[src/rtl/sfr_status_flag_bank.sv]
// rtl/sfr_status_flag_bank.sv - clocked status-flag bank with read-to-clear snapshot and IRQ
//
// Purpose:
//   Consumer end of the GSU event latches. Core-side pulses set flags,
//   explicit clears override sets, and a host read snapshots the flags and
//   then clears the read-to-clear subset one cycle later. The active-low IRQ
//   is the registered OR of the enabled flags.
//
// Ports:
//   clk_i        system clock, rising edge
//   reset_i      synchronous, active-high reset
//   set_i        per-bit set request, sampled every cycle
//   clear_i      per-bit clear request, highest priority
//   irq_en_i     per-bit IRQ enable
//   rd_strobe_i  host read request (level, may be held)
//   rd_data_o    snapshot of flags taken when the read was accepted
//   rd_valid_o   one-cycle pulse, rd_data_o valid
//   flags_o      current flag register
//   irq_n_o      active-low IRQ, registered

module sfr_status_flag_bank #(
    parameter int          NUM_FLAGS   = 8,
    parameter logic [15:0] CLR_ON_READ = 16'h00FF,
    parameter logic [15:0] RESET_VALUE = 16'h0000
) (
    input  logic                 clk_i,
    input  logic                 reset_i,
    input  logic [NUM_FLAGS-1:0] set_i,
    input  logic [NUM_FLAGS-1:0] clear_i,
    input  logic [NUM_FLAGS-1:0] irq_en_i,
    input  logic                 rd_strobe_i,
    output logic [NUM_FLAGS-1:0] rd_data_o,
    output logic                 rd_valid_o,
    output logic [NUM_FLAGS-1:0] flags_o,
    output logic                 irq_n_o
);

    localparam logic [NUM_FLAGS-1:0] CLR_MASK  = CLR_ON_READ[NUM_FLAGS-1:0];
    localparam logic [NUM_FLAGS-1:0] RST_FLAGS = RESET_VALUE[NUM_FLAGS-1:0];

    typedef enum logic [1:0] {
        ST_IDLE = 2'd0,
        ST_CLR  = 2'd1,
        ST_HOLD = 2'd2
    } state_t;

    state_t               state_q, state_d;
    logic [NUM_FLAGS-1:0] flags_q, flags_d;
    logic [NUM_FLAGS-1:0] snap_q, snap_d;
    logic [NUM_FLAGS-1:0] rd_data_q, rd_data_d;
    logic                 rd_valid_q, rd_valid_d;
    logic                 irq_n_q, irq_n_d;
    logic [NUM_FLAGS-1:0] rc_mask;

    always_comb begin
        state_d    = state_q;
        snap_d     = snap_q;
        rd_data_d  = rd_data_q;
        rd_valid_d = 1'b0;
        rc_mask    = '0;

        unique case (state_q)
            ST_IDLE: begin
                // Snapshot is the registered value, so a set in this same
                // cycle is not in snap and therefore survives the clear.
                if (rd_strobe_i) begin
                    snap_d     = flags_q;
                    rd_data_d  = flags_q;
                    rd_valid_d = 1'b1;
                    state_d    = ST_CLR;
                end
            end
            ST_CLR: begin
                // Only bits that were reported are cleared; sets landing in
                // this cycle are OR-ed in after the mask and are kept.
                rc_mask = snap_q & CLR_MASK;
                state_d = ST_HOLD;
            end
            ST_HOLD: begin
                // Wait for strobe release so one assertion means one read.
                if (!rd_strobe_i) begin
                    state_d = ST_IDLE;
                end
            end
            default: begin
                state_d = ST_IDLE;
            end
        endcase

        flags_d = ((flags_q & ~rc_mask) | set_i) & ~clear_i;
        irq_n_d = ~|(flags_q & irq_en_i);
    end

    always_ff @(posedge clk_i) begin
        if (reset_i) begin
            state_q    <= ST_IDLE;
            flags_q    <= RST_FLAGS;
            snap_q     <= '0;
            rd_data_q  <= '0;
            rd_valid_q <= 1'b0;
            irq_n_q    <= 1'b1;
        end else begin
            state_q    <= state_d;
            flags_q    <= flags_d;
            snap_q     <= snap_d;
            rd_data_q  <= rd_data_d;
            rd_valid_q <= rd_valid_d;
            irq_n_q    <= irq_n_d;
        end
    end

    assign flags_o    = flags_q;
    assign rd_data_o  = rd_data_q;
    assign rd_valid_o = rd_valid_q;
    assign irq_n_o    = irq_n_q;

endmodule
[config.mk]
export PLATFORM = ihp-sg13g2
export DESIGN_NAME = sfr_status_flag_bank
export DESIGN_NICKNAME = d
export VERILOG_FILES = /design/src/rtl/sfr_status_flag_bank.sv
export SDC_FILE = /design/constraint.sdc
export NUM_CORES = 1
export LEC_CHECK = 0
export BUFFER_PORTS_ARGS = -buffer_cell sg13g2_buf_1
export CORE_MARGIN = 25
export CORE_UTILIZATION = 35
export DETAILED_ROUTE_END_ITERATION = 7
export HOLD_SLACK_MARGIN = 0.05
export PLACE_DENSITY_LB_ADDON = 0.3
export SYNTH_ARGS = -nofsm -noshare
export SYNTH_HDL_FRONTEND = slang
export SYNTH_SLANG_ARGS = --single-unit
[constraint.sdc]
create_clock -name clk_i -period 0.8 [get_ports clk_i]
set_input_delay 0.08 -clock clk_i [delete_from_list [all_inputs] [get_ports clk_i]]
set_output_delay 0.08 -clock clk_i [all_outputs]
set_load 0.01 [all_outputs]
==> impl_metrics.csv, run 1 <==
group,metric,value,unit
clocking,cts_buffers,5,
layout,fill_cells,289,
run_status,status,"finished clean",
clocking,cts_tree,"built",
worst_hold_path,hold_start,"reset_i",
clocking,cts.repair_timing.setup_buffer_count,0,
placed_design,portBuffers,44,
power,total_leakage_power,146,nW
logic_synthesis,syn_avg_cell_area,19.2,µm²
floorplan,io_pins,45,
logic_synthesis,yosysSeqAreaShare,0.573,
clocking,cts_buffer_depth,2,
floorplan,coreArea,4700,µm²
setup_path,critPathRequiredTime,0.87,ns
clocking,path_clk_slew,0.06,ns
logic_synthesis,synth_area,1710,µm²
worst_hold_path,min_delay_path_depth,2,
clocking,clk_latency,0.19,ns
placed_design,place.gp.congestion,0.557,
floorplan,die_h,120,µm
layout,antenna_cells,0,
setup_path,worstSetupStartpointType,"flip-flop",
drt,wl,4.26,mm
grt,overflow,0,
grt,grt_pass1_wl,6.40,mm
drt,metal2Wirelength,2.38,mm
placed_design,placed_cell_area,2190,µm²
floorplan,initial_core_util,0.364,
power,powerDensity,783,nW/µm²
timing,layout_min_cycle_time,0.734,ns
worst_hold_path,hp-class,"in2reg",
clocking,cts_root_buffer,"buf_2",
setup_path,worst_r2r_endpoint,"rd_data_o[4]",
setup_path,end_kind,"flip-flop",
drt,drt_first_pass_iters,4,
timing,grt_setup_unrepaired,"no",
drt,routedWlPerCell,23.8,µm
timing,finalCritPeriodShare,0.917,
timing,relSlewSlack,0.945,
drt,drc,0,
setup_path,crit_type,"reg2reg",
drt,ant_nets,0,
worst_hold_path,min_to,"flags_o[2]",
layout,final_nets,208,
logic_synthesis,syn_inst,89,
timing,drv_fanout,0,
floorplan,die_x,120,µm
clocking,cts.sinks,20,
grt,grt_usage,0.0430,
timing,setup_violations,0,
floorplan,rows,18,
logic_synthesis,ys_ff_latch,20,
grt,grt_max_degree,9,
timing,hold_viol_final,0,
setup_path,r2r_start,"state_q[0]",
drt,num_vias,894,
setup_path,crit_fanout,4,
timing,fmax,1.36,GHz
grt,grt_pass1_vias,951,
power,ir_drop,5.86,mV
floorplan,dieArea,14400,µm²
drt,drtIter0Drc,23,
layout,design_area,2510,µm²
drt,dr.max_layer_used,"Metal4",
setup_path,critPathArrivalTime,0.81,ns
placed_design,hpwlAfterDp,3.50,mm
layout,layout-drive-gt1-share,0.0782,
setup_path,reg2reg_slack,0.07,ns
layout,area.growth.synth_to_final,46.6,%
timing,tightest_slew,0.137,ns
floorplan,nWellTaps,0,
timing,clock_skew,0.00506,ns
drt,vias_per_cell,4.99,
timing,tns,0,ns
clocking,htreeDepth,2,
drt,wl_metal4,38,µm
logic_synthesis,yosys_warnings,1,
setup_path,reg2reg_depth,4,
job,maxCapViolations,0,
grt,grt_antenna_before_repair,0,
logic_synthesis,ys_types,16,
timing,slew_violations,0,
drt,route.metal3.wl,1.84,mm
-- cell type report --
| type | count | area, µm² | area share |
|---|---|---|---|
| Sequential cell | 20 | 983 | 0.392 |
| Timing Repair Buffer | 73 | 711 | 0.284 |
| Multi-Input combinational cell | 61 | 622 | 0.248 |
| Tie cell | 20 | 145 | 0.0579 |
| Clock buffer | 5 | 45.4 | 0.0181 |
-- worst max path at each step --
stage,from,endpoint
after floorplan,state_q[0],rd_data_o[0]
after global placement,state_q[1],flags_o[4]
after detailed placement,state_q[1],flags_o[4]
after CTS,state_q[1],flags_o[4]
after global routing,state_q[0],rd_data_o[1]
final,state_q[0],rd_data_o[4]
-- power by group --
part           switching [W]  internal (W)
clock               0.000198      0.000124
sequential         0.0000232       0.00139
combinational      0.0000969      0.000128
-- worst max-delay path: stages, from the launching register on --
cell and delay [ns]:
dfrbpq_2 0.21, nand2b_1 0.12, buf_1 0.11, o21ai_1 0.11, a21oi_1 0.08
-- cell usage after synthesis --
| library cell | number | area share |
|---|---|---|
| nor3_1 | 10 | 0.053 |
| buf_1 | 2 | 0.0085 |
| a21oi_1 | 17 | 0.090 |
| nor2b_2 | 1 | 0.0074 |
| o21ai_1 | 8 | 0.042 |
| nor2b_1 | 1 | 0.0053 |
| buf_4 | 1 | 0.0085 |
| dfrbpq_1 | 20 | 0.57 |
| nand3b_1 | 16 | 0.12 |
| nand4_1 | 1 | 0.0064 |
| buf_2 | 3 | 0.016 |
| nor2_1 | 1 | 0.0042 |
| a22oi_1 | 4 | 0.025 |
| nand2b_1 | 2 | 0.011 |
| tiehi | 1 | 0.0042 |
| buf_16 | 1 | 0.027 |
-- registers in the layout, indices dropped and copies added (netlist names) --
register    flops
flags_o         8
rd_data_o       8
state_q         2
irq_n_o         1
rd_valid_o      1
-- kinds of logic (layout without fill, tap and decap cells) --
group	after synthesis	in the layout	synth area share
DFF	20	20	0.573
AOI/OAI and AO/OA	29	29	0.158
and+or+nand+nor	32	32	0.206
buffers and inverters	7	78	0.0594
other	1	20	0.00424
-- cells in the final DEF (no fill, tap or decap), drive strengths merged --
master / n
nand2b: 2
nor2b: 2
o21ai: 8
a21oi: 17
nand3b: 16
tiehi: 20
buf: 62
nor2: 1
dfrbpq: 20
a22oi: 4
nor3: 10
dlygate4sd3: 16
nand4: 1
-- metrics by stage --
step                      total power (W)  hold WS, ns  instances  setup WS [ns]  utilization
after floorplan                   0.00154        0.139        108          0.115            -
final                             0.00196        0.116        179         0.0665        0.533
after global placement            0.00161        0.198        158         0.0898        0.465
after CTS                         0.00198        0.103        179         0.0284        0.530
after global routing              0.00205        0.106        179         0.0122        0.533
after detailed placement          0.00161        0.199        158         0.0524        0.465
-- what timing repair did --
item,4_1_cts,5_1_grt
hold buffers,16,0
setup endpoints to repair,0,10
resized for setup,0,4
hold endpoints to repair,8,0
-- layer usage --
metal | track usage | vias up
Metal1 | - | 500
Metal2 | 0.109 | 385
Metal3 | 0.0681 | 9
Metal4 | 0 | 0
Metal5 | 0 | -
(Power assumes the default switching activity.)
==> inputs of run 2 (changes only) <==
- clock period: 0.8 -> 0.9 ns (I/O delays scaled with it)
==> run 2 against run 1 <==
Against the previous run: flip-flop and latch count unchanged; via count down 1.3%; clock power down 7.7%; non-clock buffer count down 4; utilization down 1.5 points; routed wire length down 0.45%; worst setup slack better by 0.029 ns; die area unchanged; hold slack worse by 0.056 ns; sequential power down 11%; critical endpoint is now flags_o[6]; sequential share of layout area up 1.0 points.
==> impl_metrics.csv, run 2 (same netlist as run 1, synthesis figures left out) <==
group,metric,value,unit
timing,layout_min_cycle_time,0.805,ns
setup_path,critPathRequiredTime,0.97,ns
clocking,cts.sinks,20,
floorplan,initial_core_util,0.364,
clocking,path_clk_slew,0.06,ns
grt,grt_pass1_vias,973,
timing,grt_setup_unrepaired,"no",
timing,setup_slack,0.0952,ns
placed_design,pre_cts_ws,0.0992,ns
power,ir_drop,3.84,mV
setup_path,worstSetupStartpointType,"flip-flop",
floorplan,dieArea,14400,µm²
floorplan,rows,18,
setup_path,crit_cells,4,
timing,clock_skew,0.00207,ns
drt,ant_nets,0,
setup_path,cp_num_buf_inv,1,
clocking,htreeDepth,2,
layout,layout_common_cells,"buf_1, dfrbpq_1, tiehi",
floorplan,coreArea,4700,µm²
setup_path,crit_fanout,8,
worst_hold_path,hp-class,"in2reg",
floorplan,die_h,120,µm
clocking,cts_tree,"built",
clocking,cts.repair_timing.setup_buffer_count,0,
layout,design_area,2430,µm²
setup_path,end_kind,"flip-flop",
grt,overflow,0,
grt,grt_usage,0.0436,
drt,num_vias,882,
setup_path,crit_type,"reg2reg",
grt,grt_max_degree,9,
drt,drtIter0Drc,42,
timing,hold_viol_final,0,
setup_path,critPathArrivalTime,0.87,ns
clocking,clk_latency,0.20,ns
clocking,cts_buffers,5,
setup_path,reg2reg_depth,4,
layout,area.growth.synth_to_final,42.3,%
setup_path,cp_top_family,"flip-flops",
floorplan,die_x,120,µm
timing,tns,0,ns
setup_path,slowest_delay,0.26,ns
placed_design,placed_cell_area,2140,µm²
floorplan,nWellTaps,0,
layout,antenna_cells,0,
drt,wl,4.24,mm
timing,setup_violations,0,
placed_design,portBuffers,44,
grt,grt_antenna_before_repair,0,
setup_path,crit_slowest_cell,"dfrbpq_1",
power,total_leakage_power,149,nW
drt,vias_per_cell,5.04,
setup_path,path_cells,"buf_1 > nand3b_1 > a21oi_1 > nor3_1",
timing,relSlewSlack,0.934,
drt,routedWlPerCell,24.2,µm
worst_hold_path,hold_start,"set_i[2]",
timing,drv_fanout,0,
timing,whs,0.0598,ns
clocking,cts_root_buffer,"buf_2",
placed_design,hpwlAfterDp,3.47,mm
timing,fmax,1.24,GHz
clocking,cts_buffer_depth,2,
timing,tightest_slew,0.166,ns
placed_design,place.gp.congestion,0.561,
drt,drt_first_pass_iters,3,
floorplan,io_pins,45,
timing,finalCritPeriodShare,0.894,
power,powerDensity,714,nW/µm²
layout,layout-drive-gt1-share,0.0514,
worst_hold_path,min_delay_path_depth,3,
layout,final_common_cell,"buf_1",
timing,slew_violations,0,
setup_path,r2r_start,"state_q[1]",
setup_path,startpoint,"state_q[1]",
run_status,status,"finished clean",
job,maxCapViolations,0,
layout,final_nets,204,
drt,drc,0,
grt,grt_pass1_wl,6.60,mm
-- run 2: cell type report --
cell class | count | area, µm²
Clock buffer | 5 | 45.4
Fill cell | 295 | 2270
Multi-Input combinational cell | 61 | 622
Sequential cell | 20 | 980
Tie cell | 20 | 145
Timing Repair Buffer | 69 | 642
-- run 2: layer usage --
metal | up-vias | GRT usage | wire (µm) | part of all wire
Metal5 | - | 0 | 0 | 0
Metal4 | 0 | 0 | 15 | 0.0035
Metal3 | 6 | 0.0704 | 1900 | 0.45
Metal2 | 382 | 0.108 | 2320 | 0.55
Metal1 | 494 | - | - | -
-- run 2: per-stage QoR --
stage | cells | total power [W] | util
after CTS | 174 | 0.00175 | 0.514
after global routing | 175 | 0.00181 | 0.518
after global placement | 155 | 0.00142 | 0.456
after detailed placement | 155 | 0.00142 | 0.456
final | 175 | 0.00174 | 0.518
after floorplan | 108 | 0.00137 | -
-- run 2: final timing paths --
kind / to / slack [ns]
worst max register to register: flags_o[6] / 0.1
worst min register to register: rd_data_o[2] / 0.33
worst max-delay path: flags_o[6] / 0.1
worst min-delay path: flags_o[2] / 0.06
-- run 2: timing repair --
| item | 4_1_cts | 5_1_grt |
|---|---|---|
| endpoints found under the setup margin | 0 | 1 |
| endpoints found under the hold margin | 8 | 1 |
| hold buffers | 14 | 1 |
| resized for setup | 0 | 1 |
-- run 2: worst min-delay path, cell delays in order --
cell and delay (ns):
buf_1 0.05, a21oi_1 0.05, nor3_1 0.03
-- run 2: power by group --
part	switching (W)	internal (W)
logic	0.0000831	0.000102
registers	0.0000206	0.00124
clock network	0.000187	0.000111
total	0.000291	0.00145
==> inputs of run 3 (changes only) <==
- CORE_UTILIZATION: 35 -> 30
==> run 3 against run 2 <==
Against the previous run: worst setup slack got worse by 0.0093 ns; largest cell class unchanged; sequential power barely moved; register-to-register slack barely moved; total power rose by 5.2%.
==> impl_metrics.csv, run 3 (same netlist as run 1, synthesis figures left out) <==
group,metric,value,unit
run_status,status,"finished clean",
layout,antenna_cells,0,
floorplan,initial_core_util,0.318,
clocking,cts_resized,0,
layout,area.growth.synth_to_final,37.4,%
clocking,cts.sinks,20,
layout,final_common_cell,"buf_1",
drt,routedWlPerCell,24.9,µm
placed_design,placedCellCount,156,
grt,overflow,0,
power,powerDensity,778,nW/µm²
floorplan,die_x,126,µm
clocking,cts_tree,"built",
grt,grt_max_degree,8,
grt,grt_pass1_wl,6.27,mm
worst_hold_path,hp-class,"in2reg",
drt,num_vias,815,
power,total_leakage_power,199,nW
setup_path,crit_type,"reg2reg",
layout,final_util,0.437,
setup_path,critPathRequiredTime,0.96,ns
placed_design,hpwlAfterDp,3.48,mm
clocking,cts_root_buffer,"buf_4",
drt,drt_first_pass_iters,3,
drt,wl_metal4,0,µm
floorplan,die_h,126,µm
drt,ant_nets,0,
timing,grt_setup_unrepaired,"no",
timing,hold_viol_final,0,
layout,layout-drive-gt1-share,0.0414,
timing,finalCritPeriodShare,0.904,
setup_path,end_kind,"flip-flop",
timing,tightest_slew,0.151,ns
placed_design,portBuffers,44,
floorplan,rows,19,
clocking,cts_buffers,5,
grt,grt_pass1_vias,894,
layout,final_nets,198,
drt,drtIter0Drc,33,
layout,layout_common_cells,"buf_1, dfrbpq_1, tiehi",
floorplan,dieArea,15800,µm²
drt,wl,4.20,mm
job,maxCapViolations,0,
clocking,htreeDepth,2,
setup_path,crit_fanout,7,
timing,tns,0,ns
timing,layout_min_cycle_time,0.814,ns
timing,fmax,1.23,GHz
setup_path,critPathArrivalTime,0.87,ns
layout,design_area,2350,µm²
floorplan,io_pins,45,
drt,drc,0,
clocking,clk_latency,0.19,ns
drt,vias_per_cell,4.82,
setup_path,worstSetupStartpointType,"flip-flop",
timing,drv_fanout,0,
clocking,cts_buffer_depth,2,
timing,setup_violations,0,
timing,relSlewSlack,0.940,
placed_design,placed_cell_area,2150,µm²
layout,fin_cells,169,
floorplan,coreArea,5380,µm²
power,power.total,0.00183,W
floorplan,nWellTaps,0,
drt,metal2Wirelength,2.37,mm
grt,grt_usage,0.0378,
power,ir_drop,6.68,mV
timing,clock_skew,0.00476,ns
timing,slew_violations,0,
drt,route.metal3.wl,1.84,mm
grt,grt_antenna_before_repair,0,
placed_design,place.gp.congestion,0.536,
clocking,path_clk_slew,0.04,ns
[run 3: changes by cell type in the layout (fill, tap and decap cells not counted)]
cell	change
buf_1	+3
buf_2	-7
buf_4	+5
dlygate4sd3_1	-7
[run 3: through the flow]
step | setup WS, ns | hold WS (ns)
floorplan | 0.215 | 0.149
global placement | 0.134 | 0.208
detailed placement | 0.0936 | 0.210
CTS | 0.0705 | 0.0517
global route | 0.00437 | 0.0501
finish | 0.0860 | 0.0556
[run 3: power breakdown]
part	internal, W	total [W]	switching [W]
clock network	0.000204	0.000400	0.000196
registers	0.00124	0.00126	0.0000209
logic	0.0000853	0.000166	0.0000809
[run 3: path summary, 6_finish.rpt]
kind / start / end / slack [ns] / cells past startpoint
min: set_i[5] / flags_o[5] / 0.06 / 3
max reg2reg: state_q[0] / rd_data_o[6] / 0.09 / 4
min reg2reg: rd_data_o[1] / rd_data_o[1] / 0.32 / 2
max: state_q[0] / rd_data_o[6] / 0.09 / 4
[run 3: what timing repair did]
item,in CTS,in global routing
hold buffers,8,0
setup buffers,0,0
hold endpoints to repair,8,0
[run 3: metal layers]
layer   up-vias  share of wire  global-route usage
Metal1      484              -                   -
Metal2      331           0.56              0.0933
Metal3        0           0.44              0.0613
Metal4        0              0                   0
Metal5        -              0                   0
[run 3: layout make-up]
class	instances	area, µm²
clock buffer	5	72.6
sequential	20	980
tie	20	145
multi-input combinational	61	622
fill	332	3030
timing repair buffer	63	532
[run 3: critical path: stages (launching register included)]
cell and delay [ns]:
dfrbpq_1 0.27, nand2b_1 0.12, buf_1 0.13, o21ai_1 0.08, a21oi_1 0.08
